## config.mk

```make
export PLATFORM = asap7
export DESIGN_NAME = arith_unit_seq
export DESIGN_NICKNAME = d
export VERILOG_FILES = /design/src/rtl/arith_pkg.sv /design/src/rtl/seq_multiplier.sv /design/src/rtl/arith_unit_seq.sv
export SDC_FILE = /design/constraint.sdc
export NUM_CORES = 1
export LEC_CHECK = 0
export BUFFER_PORTS_ARGS = -buffer_cell BUFx4_ASAP7_75t_R
export CAP_MARGIN = 20
export CORE_ASPECT_RATIO = 1.75
export CORE_MARGIN = 1
export CORE_UTILIZATION = 42
export CORNER = TC
export DETAILED_ROUTE_END_ITERATION = 8
export PLACE_DENSITY = 0.6
export REMOVE_ABC_BUFFERS = 1
export SYNTH_ARGS = -nofsm -noshare
export SYNTH_HDL_FRONTEND = slang
export SYNTH_SLANG_ARGS = --single-unit
export TNS_END_PERCENT = 5
```

## constraint.sdc

```tcl
# times in ps, capacitances in fF
create_clock -name iClock -period 976 [get_ports iClock]
set_clock_uncertainty 10 [all_clocks]
set_input_delay 244 -clock iClock [delete_from_list [all_inputs] [get_ports iClock]]
set_output_delay 244 -clock iClock [all_outputs]
set_load 0.5 [all_outputs]
```

## src/rtl/arith_pkg.sv

```systemverilog
// rtl/arith_pkg.sv - opcodes, FSM states and flag indices for arith_unit_seq
package arith_pkg;

    localparam logic [2:0] OP_NOP  = 3'b000;
    localparam logic [2:0] OP_ADD  = 3'b001;
    localparam logic [2:0] OP_ADC  = 3'b010;
    localparam logic [2:0] OP_SUB  = 3'b011;
    localparam logic [2:0] OP_SBB  = 3'b100;
    localparam logic [2:0] OP_MUL  = 3'b101;
    localparam logic [2:0] OP_CMP  = 3'b110;
    localparam logic [2:0] OP_CLRF = 3'b111;

    typedef enum logic {
        ST_IDLE = 1'b0,
        ST_MUL  = 1'b1
    } state_e;

    localparam int FLAG_C = 0;
    localparam int FLAG_Z = 1;
    localparam int FLAG_N = 2;
    localparam int FLAG_V = 3;

endpackage

```

## src/rtl/seq_multiplier.sv

```systemverilog
// rtl/seq_multiplier.sv - shift-add unsigned multiplier, one iteration per clock
module seq_multiplier #(
    parameter int WIDTH = 16
) (
    input  logic               clk,
    input  logic               rst,
    input  logic               start,
    input  logic [WIDTH-1:0]   a,
    input  logic [WIDTH-1:0]   b,
    output logic               busy,
    output logic               done,
    output logic [2*WIDTH-1:0] product
);

    localparam int CNT_W = $clog2(WIDTH);

    logic               busy_q, busy_d;
    logic [CNT_W-1:0]   cnt_q, cnt_d;
    logic [2*WIDTH-1:0] mcand_q, mcand_d;
    logic [WIDTH-1:0]   mplier_q, mplier_d;
    logic [2*WIDTH-1:0] prod_q, prod_d;
    logic [2*WIDTH-1:0] prod_next;
    logic               last;

    // The counter is allowed to wrap; the terminal count alone ends the run,
    // so WIDTH == 2**CNT_W needs no extra counter bit.
    assign last      = busy_q && (cnt_q == CNT_W'(WIDTH - 1));
    assign prod_next = prod_q + (mplier_q[0] ? mcand_q : '0);

    // product is the value being written on this edge, so the parent can
    // capture it on the same edge that completes the final iteration.
    assign busy    = busy_q;
    assign done    = last;
    assign product = prod_next;

    always_comb begin
        busy_d   = busy_q;
        cnt_d    = cnt_q;
        mcand_d  = mcand_q;
        mplier_d = mplier_q;
        prod_d   = prod_q;
        if (busy_q) begin
            prod_d   = prod_next;
            mcand_d  = mcand_q << 1;
            mplier_d = mplier_q >> 1;
            cnt_d    = cnt_q + CNT_W'(1);
            if (last) begin
                busy_d = 1'b0;
            end
        end else if (start) begin
            busy_d   = 1'b1;
            cnt_d    = '0;
            mcand_d  = {{WIDTH{1'b0}}, a};
            mplier_d = b;
            prod_d   = '0;
        end
    end

    always_ff @(posedge clk or posedge rst) begin
        if (rst) begin
            busy_q   <= 1'b0;
            cnt_q    <= '0;
            mcand_q  <= '0;
            mplier_q <= '0;
            prod_q   <= '0;
        end else begin
            busy_q   <= busy_d;
            cnt_q    <= cnt_d;
            mcand_q  <= mcand_d;
            mplier_q <= mplier_d;
            prod_q   <= prod_d;
        end
    end

endmodule

```

## src/rtl/arith_unit_seq.sv

```systemverilog
// rtl/arith_unit_seq.sv - registered add/sub/mul accumulator with C/Z/N/V flags and valid/ready
module arith_unit_seq
    import arith_pkg::*;
#(
    parameter int WIDTH = 16
) (
    input  logic             iClock,
    input  logic             iReset,
    input  logic             iValid,
    output logic             oReady,
    input  logic [2:0]       iOpcode,
    input  logic [WIDTH-1:0] iPortA,
    input  logic [WIDTH-1:0] iPortB,
    output logic [WIDTH-1:0] oAccumulator,
    output logic             oDone,
    output logic             oCarryFlag,
    output logic             oZeroFlag,
    output logic             oNegFlag,
    output logic             oOvfFlag
);

    localparam int MSB = WIDTH - 1;

    state_e           state_q, state_d;
    logic [WIDTH-1:0] acc_q, acc_d;
    logic [3:0]       flags_q, flags_d;
    logic             done_q, done_d;

    logic             accept;
    logic             cin;
    logic [WIDTH:0]   add_res;
    logic [WIDTH:0]   sub_res;
    logic             add_v;
    logic             sub_v;
    logic             mul_start;
    logic             mul_busy;
    logic             mul_done;
    logic [2*WIDTH-1:0] mul_product;

    assign accept = iValid && (state_q == ST_IDLE);

    // Carry-in uses the flag held before the accept edge.
    assign cin     = ((iOpcode == OP_ADC) || (iOpcode == OP_SBB)) ? flags_q[FLAG_C] : 1'b0;
    assign add_res = {1'b0, iPortA} + {1'b0, iPortB} + {{WIDTH{1'b0}}, cin};
    // Bit WIDTH of the widened difference is the unsigned borrow.
    assign sub_res = {1'b0, iPortA} - {1'b0, iPortB} - {{WIDTH{1'b0}}, cin};
    assign add_v   = (iPortA[MSB] == iPortB[MSB]) && (add_res[MSB] != iPortA[MSB]);
    assign sub_v   = (iPortA[MSB] != iPortB[MSB]) && (sub_res[MSB] != iPortA[MSB]);

    assign mul_start = accept && (iOpcode == OP_MUL);

    seq_multiplier #(
        .WIDTH(WIDTH)
    ) u_mul (
        .clk    (iClock),
        .rst    (iReset),
        .start  (mul_start),
        .a      (iPortA),
        .b      (iPortB),
        .busy   (mul_busy),
        .done   (mul_done),
        .product(mul_product)
    );

    always_comb begin
        state_d = state_q;
        acc_d   = acc_q;
        flags_d = flags_q;
        done_d  = 1'b0;
        case (state_q)
            ST_IDLE: begin
                if (accept) begin
                    done_d = 1'b1;
                    case (iOpcode)
                        OP_ADD, OP_ADC: begin
                            acc_d           = add_res[WIDTH-1:0];
                            flags_d[FLAG_C] = add_res[WIDTH];
                            flags_d[FLAG_Z] = (add_res[WIDTH-1:0] == '0);
                            flags_d[FLAG_N] = add_res[MSB];
                            flags_d[FLAG_V] = add_v;
                        end
                        OP_SUB, OP_SBB, OP_CMP: begin
                            if (iOpcode != OP_CMP) begin
                                acc_d = sub_res[WIDTH-1:0];
                            end
                            flags_d[FLAG_C] = sub_res[WIDTH];
                            flags_d[FLAG_Z] = (sub_res[WIDTH-1:0] == '0);
                            flags_d[FLAG_N] = sub_res[MSB];
                            flags_d[FLAG_V] = sub_v;
                        end
                        OP_MUL: begin
                            done_d  = 1'b0;
                            state_d = ST_MUL;
                        end
                        OP_CLRF: begin
                            flags_d = '0;
                        end
                        default: begin
                        end
                    endcase
                end
            end
            ST_MUL: begin
                if (mul_done) begin
                    acc_d           = mul_product[WIDTH-1:0];
                    flags_d[FLAG_C] = (mul_product[2*WIDTH-1:WIDTH] != '0);
                    flags_d[FLAG_Z] = (mul_product[WIDTH-1:0] == '0);
                    flags_d[FLAG_N] = mul_product[MSB];
                    flags_d[FLAG_V] = 1'b0;
                    done_d          = 1'b1;
                    state_d         = ST_IDLE;
                end else if (!mul_busy) begin
                    // Multiplier idle while we wait on it: recover without a result.
                    state_d = ST_IDLE;
                end
            end
            default: state_d = ST_IDLE;
        endcase
    end

    always_ff @(posedge iClock or posedge iReset) begin
        if (iReset) begin
            state_q <= ST_IDLE;
            acc_q   <= '0;
            flags_q <= '0;
            done_q  <= 1'b0;
        end else begin
            state_q <= state_d;
            acc_q   <= acc_d;
            flags_q <= flags_d;
            done_q  <= done_d;
        end
    end

    assign oReady       = (state_q == ST_IDLE);
    assign oAccumulator = acc_q;
    assign oDone        = done_q;
    assign oCarryFlag   = flags_q[FLAG_C];
    assign oZeroFlag    = flags_q[FLAG_Z];
    assign oNegFlag     = flags_q[FLAG_N];
    assign oOvfFlag     = flags_q[FLAG_V];

endmodule

```

## asap7_excerpts/config.mk

```make
# Some lines of asap7/config.mk
# A value set with ?= is a default, which the design's own settings replace.
export DONT_USE_CELLS          = *x1p*_ASAP7* *xp*_ASAP7*
export DONT_USE_CELLS          += SDF* ICG*
export IO_PLACER_H             ?= M4
export IO_PLACER_V             ?= M5
export MIN_ROUTING_LAYER       ?= M2
export MIN_CLK_ROUTING_LAYER   ?= M4
export MAX_ROUTING_LAYER       ?= M7
```

## asap7_excerpts/tech.lef

```lef
# Some lines of asap7/lef/asap7_tech_1x_201209.lef
LAYER M2
  TYPE ROUTING ;
  DIRECTION HORIZONTAL ;
  WIDTH 0.018 ;
  PITCH 0.045 0.036 ;
END M2
LAYER M3
  TYPE ROUTING ;
  DIRECTION VERTICAL ;
  PITCH 0.036 ;
  WIDTH 0.018 ;
END M3
LAYER M4
  TYPE ROUTING ;
  DIRECTION HORIZONTAL ;
  PITCH 0.048 ;
  WIDTH 0.024 ;
END M4
LAYER M5
  TYPE ROUTING ;
  DIRECTION VERTICAL ;
  PITCH 0.048 ;
  WIDTH 0.024 ;
END M5
LAYER M6
  TYPE ROUTING ;
  DIRECTION HORIZONTAL ;
  PITCH 0.064 ;
  WIDTH 0.032 ;
END M6
LAYER M7
  TYPE ROUTING ;
  DIRECTION VERTICAL ;
  PITCH 0.064 ;
  WIDTH 0.032 ;
  TYPE ROUTING ;
  DIRECTION VERTICAL ;
END M7
# Some lines of asap7/lef/asap7sc7p5t_28_R_1x_220121a.lef
SITE asap7sc7p5t
  CLASS CORE ;
  SIZE 0.054 BY 0.270 ;
END asap7sc7p5t
```

## asap7_excerpts/setRC.tcl

```tcl
# Some lines of asap7/setRC.tcl
# kohm/um and fF/um, for estimates until the routed wires are extracted.
set_layer_rc -layer M2 -resistance 4.62311E-02 -capacitance 1.84542E-01
set_layer_rc -layer M3 -resistance 3.63251E-02 -capacitance 1.53955E-01
set_layer_rc -layer M4 -resistance 2.03083E-02 -capacitance 1.89434E-01
set_layer_rc -layer M5 -resistance 1.93005E-02 -capacitance 1.71593E-01
set_layer_rc -layer M6 -resistance 1.18619E-02 -capacitance 1.76146E-01
set_layer_rc -layer M7 -resistance 1.25311E-02 -capacitance 1.47030E-01
set_wire_rc -signal -resistance 3.23151E-02 -capacitance 1.73323E-01
set_wire_rc -clock -resistance 5.13971E-02 -capacitance 1.44549E-01
```

## asap7_excerpts/cells.lib

```liberty
/* Parts of the Liberty data used for synthesis and timing (excerpt, values as in the source). It
   holds, for a selection of cell families, the type with the most instances after synthesis (run
   1). It also covers part of the worst setup path after layout (run 1). Some of that path's arcs
   have their delay table, in full. Further tables are examples, with their first few index points
   only. Units and nominal conditions, the same in each file, are given once. Everything else is
   left out. */
/* asap7/lib/NLDM/asap7sc7p5t_AO_RVT_TT_nldm_211120.lib.gz */
library (asap7sc7p5t_AO_RVT_TT_nldm_211120) {
  delay_model : table_lookup;
  capacitive_load_unit (1,ff);
  leakage_power_unit : "1pW";
  time_unit : "1ps";
  voltage_unit : "1V";
  input_threshold_pct_fall : 50;
  input_threshold_pct_rise : 50;
  nom_temperature : 25;
  nom_voltage : 0.7;
  output_threshold_pct_fall : 50;
  output_threshold_pct_rise : 50;
  slew_lower_threshold_pct_fall : 10;
  slew_lower_threshold_pct_rise : 10;
  slew_upper_threshold_pct_fall : 90;
  slew_upper_threshold_pct_rise : 90;
  operating_conditions (PVT_0P7V_25C) {
    process : 1;
    temperature : 25;
    voltage : 0.7;
  }
  cell (AO21x1_ASAP7_75t_R) {
    area : 0.08748;
    leakage_power () {
      value : 121.333;
    }
    pin (Y) {
      direction : output;
      function : "(A1 * A2) + (B)";
      max_capacitance : 46.08;
    }
    pin (A1) {
      direction : input;
      capacitance : 0.556025;
      rise_capacitance : 0.556025;
      fall_capacitance : 0.547479;
    }
    pin (A2) {
      direction : input;
      capacitance : 0.57002;
      rise_capacitance : 0.57002;
      fall_capacitance : 0.56961;
    }
    pin (B) {
      direction : input;
      capacitance : 0.570737;
      rise_capacitance : 0.56451;
      fall_capacitance : 0.570737;
    }
  }
}
/* asap7/lib/NLDM/asap7sc7p5t_INVBUF_RVT_TT_nldm_220122.lib.gz */
library (asap7sc7p5t_INVBUF_RVT_TT_nldm_211120) {
  cell (INVx1_ASAP7_75t_R) {
    area : 0.04374;
    leakage_power () {
      value : 51.1588;
    }
    pin (Y) {
      direction : output;
      function : "!A";
      max_capacitance : 46.08;
    }
    pin (A) {
      direction : input;
      capacitance : 0.619928;
      rise_capacitance : 0.619928;
      fall_capacitance : 0.619647;
    }
  }
}
/* asap7/lib/NLDM/asap7sc7p5t_OA_RVT_TT_nldm_211120.lib.gz */
library (asap7sc7p5t_OA_RVT_TT_nldm_211120) {
  lu_table_template (delay_template_7x7_x1) {
    variable_1 : input_net_transition;
    variable_2 : total_output_net_capacitance;
  }
  cell (OA211x2_ASAP7_75t_R) {
    area : 0.11664;
    pin (Y) {
      direction : output;
      function : "(A1 * B * C) + (A2 * B * C)";
      max_capacitance : 92.16;
      timing () {
        related_pin : "A1";
        timing_sense : positive_unate;
        timing_type : combinational;
        cell_rise (delay_template_7x7_x1) {
          index_1 ("5, 10, 20, 40, 80, 160, 320");
          index_2 ("1.44, 2.88, 5.76, 11.52, 23.04, 46.08, 92.16");
          values ( \
            "26.0492, 30.1948, 37.1163, 49.3414, 72.4842, 118.121, 209.116", \
            "27.4444, 31.5952, 38.5085, 50.7298, 73.8825, 119.529, 210.524", \
            "30.5091, 34.6449, 41.5378, 53.7815, 76.9395, 122.585, 213.587", \
            "36.2462, 40.3988, 47.3054, 59.5607, 82.7075, 128.369, 219.378", \
            "44.6327, 48.8613, 55.8159, 68.2865, 91.5128, 137.177, 228.186", \
            "55.7245, 60.074, 67.189, 79.3784, 102.921, 148.786, 239.724", \
            "69.3454, 74.2282, 81.7586, 94.1657, 117.352, 162.999, 254.447" \
          );
        }
      }
    }
    pin (A1) {
      direction : input;
      capacitance : 0.488092;
      rise_capacitance : 0.483123;
      fall_capacitance : 0.488092;
    }
    pin (A2) {
      direction : input;
      capacitance : 0.516908;
      rise_capacitance : 0.516651;
      fall_capacitance : 0.516908;
    }
    pin (B) {
      direction : input;
      capacitance : 0.393812;
      rise_capacitance : 0.393812;
      fall_capacitance : 0.387549;
    }
    pin (C) {
      direction : input;
      capacitance : 0.404454;
      rise_capacitance : 0.404454;
      fall_capacitance : 0.395856;
    }
  }
}
/* asap7/lib/NLDM/asap7sc7p5t_SEQ_RVT_TT_nldm_220123.lib */
library (asap7sc7p5t_SEQ_RVT_TT_nldm_220123) {
  power_lut_template (passive_power_template_7x1) {
    variable_1 : input_transition_time;
  }
  cell (DFFASRHQNx1_ASAP7_75t_R) {
    area : 0.37908;
    leakage_power () {
      value : 288.555;
    }
    pin (QN) {
      direction : output;
      function : "IQN";
      max_capacitance : 46.08;
    }
    pin (CLK) {
      direction : input;
      capacitance : 0.462899;
      rise_capacitance : 0.462899;
      fall_capacitance : 0.461096;
      internal_power () {
        when : "(!D * !RESETN * !SETN * !QN)";
        rise_power (passive_power_template_7x1) {
          index_1 ("5, 10, 20");
          values ( \
            "0.267014, 0.264108, 0.259228" \
          );
        }
      }
    }
    pin (D) {
      direction : input;
      capacitance : 0.561679;
      rise_capacitance : 0.561679;
      fall_capacitance : 0.558755;
    }
    pin (RESETN) {
      direction : input;
      capacitance : 0.73979;
      rise_capacitance : 0.73979;
      fall_capacitance : 0.737324;
    }
    pin (SETN) {
      direction : input;
      capacitance : 1.07945;
      rise_capacitance : 1.07724;
      fall_capacitance : 1.07945;
    }
    ff (IQN,IQNN) {
      clear : "!SETN";
      clocked_on : "CLK";
      next_state : "!D";
      preset : "!RESETN";
    }
  }
}
/* asap7/lib/NLDM/asap7sc7p5t_SIMPLE_RVT_TT_nldm_211120.lib.gz */
library (asap7sc7p5t_SIMPLE_RVT_TT_nldm_211120) {
  lu_table_template (delay_template_7x7_x1) {
    variable_1 : input_net_transition;
    variable_2 : total_output_net_capacitance;
  }
  cell (NAND2x1_ASAP7_75t_R) {
    area : 0.08748;
    pin (Y) {
      direction : output;
      function : "(!A) + (!B)";
      max_capacitance : 46.08;
      timing () {
        related_pin : "A";
        timing_sense : negative_unate;
        timing_type : combinational;
        cell_rise (delay_template_7x7_x1) {
          index_1 ("5, 10, 20, 40, 80, 160, 320");
          index_2 ("0.72, 1.44, 2.88, 5.76, 11.52, 23.04, 46.08");
          values ( \
            "10.3771, 13.3413, 19.1228, 30.5845, 53.379, 98.8811, 189.833", \
            "12.0925, 15.154, 20.9162, 32.3863, 55.2153, 100.62, 191.583", \
            "15.7507, 18.7545, 24.5881, 36.0576, 58.8838, 104.254, 195.214", \
            "21.3315, 25.3203, 32.1452, 43.7216, 66.2966, 111.945, 202.613", \
            "29.1912, 34.8475, 43.9521, 58.3469, 81.6269, 126.7, 217.199", \
            "40.4332, 48.1528, 60.5689, 80.4883, 110.823, 157.212, 247.532", \
            "57.4361, 67.6185, 84.5849, 111.54, 153.242, 214.379, 309.309" \
          );
        }
      }
    }
    pin (A) {
      direction : input;
      capacitance : 0.990183;
      rise_capacitance : 0.990183;
      fall_capacitance : 0.953971;
    }
    pin (B) {
      direction : input;
      capacitance : 0.990331;
      rise_capacitance : 0.988843;
      fall_capacitance : 0.990331;
    }
  }
  cell (XNOR2x2_ASAP7_75t_R) {
    area : 0.16038;
    leakage_power () {
      value : 236.537;
    }
    pin (Y) {
      direction : output;
      function : "(A * B) + (!A * !B)";
      max_capacitance : 92.16;
    }
    pin (A) {
      direction : input;
      capacitance : 0.972655;
      rise_capacitance : 0.968393;
      fall_capacitance : 0.972655;
    }
    pin (B) {
      direction : input;
      capacitance : 0.940348;
      rise_capacitance : 0.940348;
      fall_capacitance : 0.83577;
    }
  }
}
```

## The excerpt's cells in the synthesized netlist (run 1)

Instances and area:

| library cell | count | area (um2) |
|---|---|---|
| AO21x1 | 131 | 11.460 |
| INVx1 | 111 | 4.855 |
| DFFASRHQNx1 | 107 | 40.562 |
| XNOR2x2 | 97 | 15.557 |
| OA211x2 | 59 | 6.882 |
| NAND2x1 | 57 | 4.986 |
| other types (41) | 728 | 77.522 |
| all cells | 1,290 | 161.823 |

## Worst setup path after layout (run 1), arc by arc

With extracted wires. A load is pins plus wire; the timer also models wire resistance, so a delay can differ from the table's value at that load.

- Kind: input -> register
- Arrival at the input port: 244.0 ps

Arc by arc:

| library cell | pins | transitions | input wire delay (ps) | input transition (ps) | fanout | load (fF) | cell delay (ps) |
|---|---|---|---|---|---|---|---|
| BUFx4 | A->Y | rise->rise | 0.0 | 0.2 | 8 | 7.47 | 27.4 |
| XNOR2x2 | B->Y | rise->fall | 0.9 | 24.4 | 1 | 0.62 | 37.0 |
| OR3x1 | C->Y | fall->fall | 0.0 | 9.1 | 2 | 6.20 | 48.4 |
| FAx1 | CI->CON | fall->rise | 3.6 | 52.8 | 2 | 2.61 | 48.9 |
| FAx1 | CI->CON | rise->fall | 0.1 | 69.2 | 4 | 3.70 | 51.9 |
| NAND2x1 | B->Y | fall->rise | 0.1 | 67.2 | 2 | 1.15 | 25.7 |
| OA211x2 | B->Y | rise->rise | 0.1 | 27.5 | 2 | 1.60 | 32.7 |
| AO221x1 | C->Y | rise->rise | 0.1 | 15.0 | 2 | 2.05 | 26.8 |
| AND5x1 | D->Y | rise->rise | 0.4 | 25.1 | 1 | 0.99 | 44.3 |
| OA31x2 | A2->Y | rise->rise | 0.1 | 18.6 | 2 | 2.13 | 31.9 |
| AOI22x1 | B1->Y | rise->fall | 0.2 | 16.8 | 3 | 2.90 | 18.2 |
| AO32x1 | A3->Y | fall->fall | 0.6 | 27.3 | 2 | 1.22 | 38.2 |
| AO32x1 | A3->Y | fall->fall | 0.1 | 15.2 | 1 | 1.41 | 35.9 |
| NAND2x1 | A->Y | fall->rise | 0.2 | 16.6 | 2 | 1.63 | 18.2 |
| OA211x2 | B->Y | rise->rise | 0.2 | 21.9 | 1 | 0.57 | 28.5 |
| OA211x2 | A1->Y | rise->rise | 0.0 | 10.7 | 1 | 0.67 | 25.4 |
| AO221x1 | C->Y | rise->rise | 0.1 | 13.1 | 1 | 0.70 | 20.4 |
| AO21x2 | B->Y | rise->rise | 0.1 | 13.4 | 1 | 0.70 | 16.9 |

- Arrival: 827.7 ps
- Required time: 1,006.9 ps
- Path slack: 179.1 ps

==> impl_metrics.toml, run 1 <==
[status]
status = "finished clean"

[route]
drc_errors = 0
post_drt_wl_per_cell_um = 2.45
wl_m4_um = 187
initialDrtViolationCount = 269
vias = 11914
wl_m3_um = 2350
final_antenna_net_count = 0
totalWireLength_um = 3850
wl_m2_um = 1220
via_per_inst = 7.60
firstDrtPassIters = 4

[cts]
clk_path_buf_depth = 2
htreeDepth = 3
clk_pin_slew_ps = 21
ctsResizeCount = 0
clk-insertion-delay-late_ps = 60
cts-buffers-inserted = 9
cts_tree = "done"
cts_setup_buffers = 0
ctsRootBufferMaster = "BUFx8"
cts_hold_buffers = 0
clock-sinks = 107

[placement]
place_congestion = 0.592
dp_hpwl_um = 2850
io_buffers = 59

[final_layout]
fillers = 2045
layout-drive-gt1-share = 0.373
syn2layout_area_growth_pct = 7.18
finalNetCount = 1418
antenna_cells = 0

[sta]
relSlewSlack = 0.238
rsz0062_at_grt = "no"
fmax_ghz = 1.25
slew_violations = 0
finalSetupTns_ps = 0
hold_violations = 0
setup_viol = 0
finalCritPeriodShare = 0.816
min_period_ps = 797
hold_ws_ps = 46.0
tightest_slew_ps = 244

[yosys]
yosysTopAreaCellShare = 0.251
synth_area_leaders = "DFFASRHQNx1 (25%), XNOR2x2 (9.6%), AO21x1 (7.1%)"
ys_ff_latch = 107
ys_async_sr_fraction = 1.00
syn_area_per_cell_um2 = 0.125
ys.flop_type = "DFFASRHQNx1"
synth_top_cell_by_area = "DFFASRHQNx1"
ys_warn_count = 1
yosysSeqAreaShare = 0.251
syn_inst = 1290
synthDistinctLibCells = 47
synth_area_um2 = 162

[critical_path]
path_max_fanout = 8
cp-start-kind = "primary input"
worstSetupEndpointType = "flip-flop"
cpMostUsedCell = "OA211x2"
r2r_slack_ps = 271
critical_path_arrival_ps = 828
cpPeakStageDelay_ps = 52
crit_slowest_cell = "FAx1"
critical_path.cell_chain = "BUFx4 > XNOR2x2 > OR3x1 > FAx1 > FAx1 > NAND2x1 > OA211x2 > AO221x1 > AND5x1 > OA31x2 > AOI22x1 > AO32x1 > AO32x1 > NAND2x1 > OA211x2 > OA211x2 > AO221x1 > AO21x2"
cp_data_required_time_ps = 1007
crit_buf_inv = 1
path_delay_family = "compound AO/OA/AOI/OAI gates"
worstSetupPathType = "in -> reg"

[floorplanning]
io_pins = 60
rows = 95
design.core.area_um2 = 380
initial_core_util = 0.426
die_area_um2 = 471
die_h_um = 28.0
die_x_um = 16.8

[power_and_ir_drop]
p_total_w = 0.00129
power_density_nw_per_um2 = 7460
leakage_nw = 122
peakVddDrop_mv = 2.02

[global_route]
grt_pass1_vias = 11255
grt_overflow = 0
grtUsageTotal = 0.0984
grt_max_degree = 95
grt_pass1_wl_um = 5920

[worst_hold_path]
hp-class = "reg -> reg"

[job]
drv_cap = 0
## per-stage QoR
step                cells  utilization  setup slack, ps  instance area [µm²]
finish               1568        0.457              179                  173
global route         1568        0.457              167                  173
CTS                  1568        0.457              183                  173
detailed placement   1553        0.451              119                  171
global placement     1553        0.451              124                  171
floorplan            1295            -             13.0                  159
## power breakdown
| part | internal [W] | leakage (nW) | switching, W |
|---|---|---|---|
| combinational | 0.000462 | 100 | 0.000426 |
| sequential | 0.000223 | 18.8 | 0.0000986 |
| clock | 0.0000355 | 2.78 | 0.0000487 |
| total | 0.000721 | 122 | 0.000573 |
## flip-flops by register name, indices dropped and copies added, names as in the netlist
signal / count
u_mul.busy: 1
u_mul.cnt_q: 4
u_mul.mcand_q: 32
u_mul.prod_q: 32
state_q: 1
oAccumulator: 16
u_mul.mplier_q: 16
oDone: 1
flags_q: 4
## cells in the mapped netlist, drive strengths merged (5+ instances only)
| library cell | count |
|---|---|
| AO21 | 134 |
| INV | 111 |
| DFFASRHQN | 107 |
| BUF | 101 |
| XNOR2 | 101 |
| AND2 | 74 |
| OR2 | 72 |
| OA211 | 59 |
| NAND2 | 57 |
| OR3 | 57 |
| NOR2 | 55 |
| AOI21 | 48 |
| OAI21 | 47 |
| MAJ | 45 |
| AND3 | 41 |
| OA21 | 30 |
| XOR2 | 28 |
| AO221 | 17 |
| AO32 | 16 |
| AOI211 | 10 |
| OR5 | 9 |
| AO22 | 8 |
| AND4 | 7 |
| AND5 | 7 |
| OA22 | 7 |
| OAI22 | 7 |
| AOI22 | 6 |
| FA | 6 |
| OR4 | 5 |
## routing by layer
metal	GRT usage	share of wire	vias up
M7	0	0	-
M6	0	0	0
M5	0.0225	0.023	0
M4	0.0149	0.049	60
M3	0.249	0.61	470
M2	0.180	0.32	6881
M1	-	-	4503
## final cells by class
type | instances | area [µm²] | share of cell area
tie | 107 | 4.68 | 0.0270
clock inverter | 5 | 0.685 | 0.00395
sequential | 107 | 40.6 | 0.234
timing repair buffer | 68 | 6.93 | 0.0399
clock buffer | 10 | 1.65 | 0.00950
tap | 190 | 5.54 | 0.0319
multi-input combinational | 970 | 108 | 0.626
inverter | 111 | 4.91 | 0.0283
## cells by family (layout without fill, tap and decap cells)
group / count (synthesis) / after routing / share of synthesized area
simple gates: 388 / 388 / 0.216
fa+ha+maj: 51 / 51 / 0.0441
xor+xnor: 129 / 129 / 0.128
buf+inv: 212 / 194 / 0.0787
compound gates: 402 / 402 / 0.282
other cells: 1 / 107 / 0.000270
flops: 107 / 107 / 0.251
## path summary, 6_finish.rpt
path	startpoint	to	cells past startpoint
setup / recovery	iOpcode[2]	flags_q[0]	18
setup reg to reg	u_mul.mplier_q[0]	flags_q[0]	16
min in group asynchronous	iReset	oAccumulator[1]	2
max in group asynchronous	iReset	oAccumulator[14]	3
hold / removal	u_mul.mplier_q[1]	u_mul.mplier_q[0]	1
hold reg to reg	u_mul.mplier_q[1]	u_mul.mplier_q[0]	1
## worst reg2reg max path, stage delays in order (launching register included)
cell	delay (ps)
DFFASRHQNx1	74
BUFx6f	49
NOR2x1	53
FAx1	49
AO221x1	40
OA21x2	24
OA21x2	24
OA22x2	28
AND3x1	33
OA31x2	36
OA21x2	30
OA211x2	32
XNOR2x2	38
OR4x1	40
OR5x1	55
OR5x1	56
AO21x2	28
## placed cells by master (no fill, tap or decap), types with 2 or more instances in the layout
| cell | synthesis | layout |
|---|---|---|
| AND2x2 | 74 | 74 |
| AND3x1 | 40 | 40 |
| AND4x1 | 7 | 7 |
| AND5x1 | 7 | 7 |
| AO211x2 | 3 | 3 |
| AO21x1 | 131 | 131 |
| AO21x2 | 3 | 3 |
| AO221x1 | 17 | 17 |
| AO22x1 | 8 | 8 |
| AO31x2 | 3 | 3 |
| AO32x1 | 16 | 16 |
| AOI211x1 | 10 | 10 |
| AOI21x1 | 48 | 48 |
| AOI22x1 | 6 | 6 |
| BUFx3 | 6 | 7 |
| BUFx4 | 0 | 59 |
| BUFx6f | 2 | 2 |
| BUFx8 | 0 | 9 |
| DFFASRHQNx1 | 107 | 107 |
| FAx1 | 6 | 6 |
| INVx1 | 111 | 109 |
| INVx3 | 0 | 4 |
| MAJx2 | 45 | 45 |
| NAND2x1 | 57 | 57 |
| NAND3x1 | 3 | 3 |
| NOR2x1 | 54 | 54 |
| OA211x2 | 59 | 59 |
| OA21x2 | 30 | 30 |
| OA22x2 | 7 | 7 |
| OA31x2 | 3 | 3 |
| OAI21x1 | 47 | 47 |
| OAI22x1 | 7 | 7 |
| OR2x2 | 72 | 72 |
| OR3x1 | 57 | 57 |
| OR4x1 | 5 | 5 |
| OR5x1 | 9 | 9 |
| TIEHIx1 | 1 | 107 |
| XNOR2x1 | 4 | 4 |
| XNOR2x2 | 97 | 97 |
| XOR2x2 | 28 | 28 |
(Power assumes the default switching activity.)
==> inputs of run 2 (changes only) <==
- PLACE_DENSITY: 0.6 -> 0.63
- clock period: 976 -> 675 ps (I/O delays scaled with it)
==> run 2 against run 1 <==
  * The flow now finishes with violations (setup timing)
  * Global-route usage shrank 0.20 points
  * Flip-flop and latch count stayed put
  * Final cell count up 2.4%
  * Sequential power is 45% higher
  * Combinational power up 46%
  * Core utilization up 1.1 points
  * Clock-buffer cell count rose by 1
  * Die area is the same
  * First-iteration DRC count up 5.6%
  * Total power rose by 47%
  * Via count is 0.22% lower
  * Routed wire length shrank 2.3%
  * Critical endpoint unchanged
  * Largest power group unchanged
==> impl_metrics.toml, run 2 (synthesis gave the netlist of run 1 again) <==
[critical_path]
crit_cells = 15
crit_buf_inv = 2
cp-startpoint = "u_mul.mplier_q[0]"
path_max_fanout = 93
critical_path_arrival_ps = 724
cp_data_required_time_ps = 720
worstSetupEndpointType = "flip-flop"
rr_endpoint = "flags_q[0]"
cp-start-kind = "flip-flop"
r2r_slack_ps = -3
worstSetupPathType = "reg -> reg"
critical_path.cell_chain = "BUFx3 > BUFx10 > NOR2x1 > AND2x2 > OAI21x1 > AO21x2 > AO21x1 > AOI211x1 > OA31x2 > OR3x1 > XNOR2x1 > OR4x1 > OR5x1 > OR5x1 > AO21x2"
r2r_start = "u_mul.mplier_q[0]"
reg2reg_depth = 15
crit_slowest_cell = "DFFASRHQNx1"
cpPeakStageDelay_ps = 72
path_delay_family = "simple AND/OR/NAND/NOR gates"

[sta]
hold_ws_ps = 46.2
finalCritPeriodShare = 1.01
slew_violations = 0
min_period_ps = 678
hold_violations = 0
rsz0062_at_grt = "yes"
tightest_slew_ps = 240
setup_viol = 1
relSlewSlack = 0.249
fmax_ghz = 1.47
fin_ws_ps = -3.43

[global_route]
grtUsageTotal = 0.0964
grt_overflow = 0
grt_max_degree = 94
grt_pass1_wl_um = 5820
grt_pass1_vias = 11164

[placement]
dp_cells = 1584
place_ws_ps = -81.8
io_buffers = 59
dp_hpwl_um = 2810
place_congestion = 0.567

[floorplanning]
die_x_um = 16.8
die_h_um = 28.0
initial_core_util = 0.426
io_pins = 60
design.core.area_um2 = 380
die_area_um2 = 471
rows = 95

[power_and_ir_drop]
swShare = 0.437
peakVddDrop_mv = 2.95
power.switching_w = 0.000833
power_density_nw_per_um2 = 10700
power.share.sequential = 0.244
leakage_nw = 128
internal_power_w = 0.00107
clkPwrFrac = 0.072
combPwrFrac = 0.684
p_total_w = 0.00191

[final_layout]
antenna_cells = 0
final_common_cell = "AO21x1"
reg.largest.list = "u_mul.mcand_q x32, u_mul.prod_q x32"
finalNetCount = 1454
layout-drive-gt1-share = 0.391
syn2layout_area_growth_pct = 9.72
fillers = 2026
utilization = 0.468
stdcell_count = 1605
final_cell_mix = "AO21x1 (131), INVx1 (109), DFFASRHQNx1 (107), TIEHIx1 (107), XNOR2x2 (97)"

[route]
final_antenna_net_count = 0
vias = 11888
via_per_inst = 7.41
totalWireLength_um = 3760
initialDrtViolationCount = 284
drc_errors = 0
post_drt_wl_per_cell_um = 2.34
firstDrtPassIters = 4

[cts]
cts_tree = "done"
htreeDepth = 3
cts-buffers-inserted = 9
clk_pin_slew_ps = 25
clk_path_buf_depth = 2
clock-sinks = 107
clk-insertion-delay-late_ps = 62
ctsRootBufferMaster = "BUFx8"

[worst_hold_path]
hold_start = "u_mul.mplier_q[1]"
holdPathEnd = "u_mul.mplier_q[0]"
hold_path_depth = 1
hp-class = "reg -> reg"

[status]
violations = "setup timing"
status = "finished, violations left"

[job]
drv_cap = 0
[run 2: changes by cell type in the layout (fill, tap and decap cells not counted), sizes merged]
cell and delta:
CKINVDC +1, INV -1, BUF +37
[run 2: metal layers]
layer  track usage  up-vias  routed length [µm]
M1               -     4576                   -
M2           0.183     6771                1210
M3           0.234      474                2240
M4          0.0174       67                 199
M5          0.0241        0                 108
M6               0        0                   0
M7               0        -                   0
[run 2: repair_timing]
action	CTS	global route
gates resized for setup	3	3
setup endpoints to repair	4	4
pin swaps	25	6
setup buffers	3	2
hold buffers	0	0
[run 2: layout make-up]
class                      count  area (µm²)  share of cell area
multi-input combinational    970         109               0.611
sequential                   107        40.6               0.228
timing repair buffer         104        10.4              0.0585
tap                          190        5.54              0.0312
inverter                     111        4.91              0.0277
tie                          107        4.68              0.0264
clock buffer                  11        1.85              0.0104
clock inverter                 5        1.05             0.00591
[run 2: power by group through the flow]
stage                     Clock (W)  Combinational (W)  Sequential [W]
after detailed placement          0            0.00130        0.000470
final                      0.000137            0.00130        0.000465
after floorplan                   0            0.00108        0.000486
after global routing       0.000143            0.00136        0.000475
after CTS                  0.000138            0.00130        0.000465
after global placement            0            0.00129        0.000469
[run 2: stage by stage]
stage	instance area [µm²]	setup TNS, ps
finish	178	-3.43
CTS	177	0
detailed placement	174	-632
global route	178	-2.83
global placement	174	-589
floorplan	159	-9437
[run 2: worst max-delay path by stage]
stage | endpoint | slack [ps]
after detailed placement | flags_q[0] | -82
after floorplan | flags_q[0] | -288
after CTS | flags_q[0] | 4
after global placement | flags_q[0] | -74
after global routing | flags_q[0] | -2
final | flags_q[0] | -3
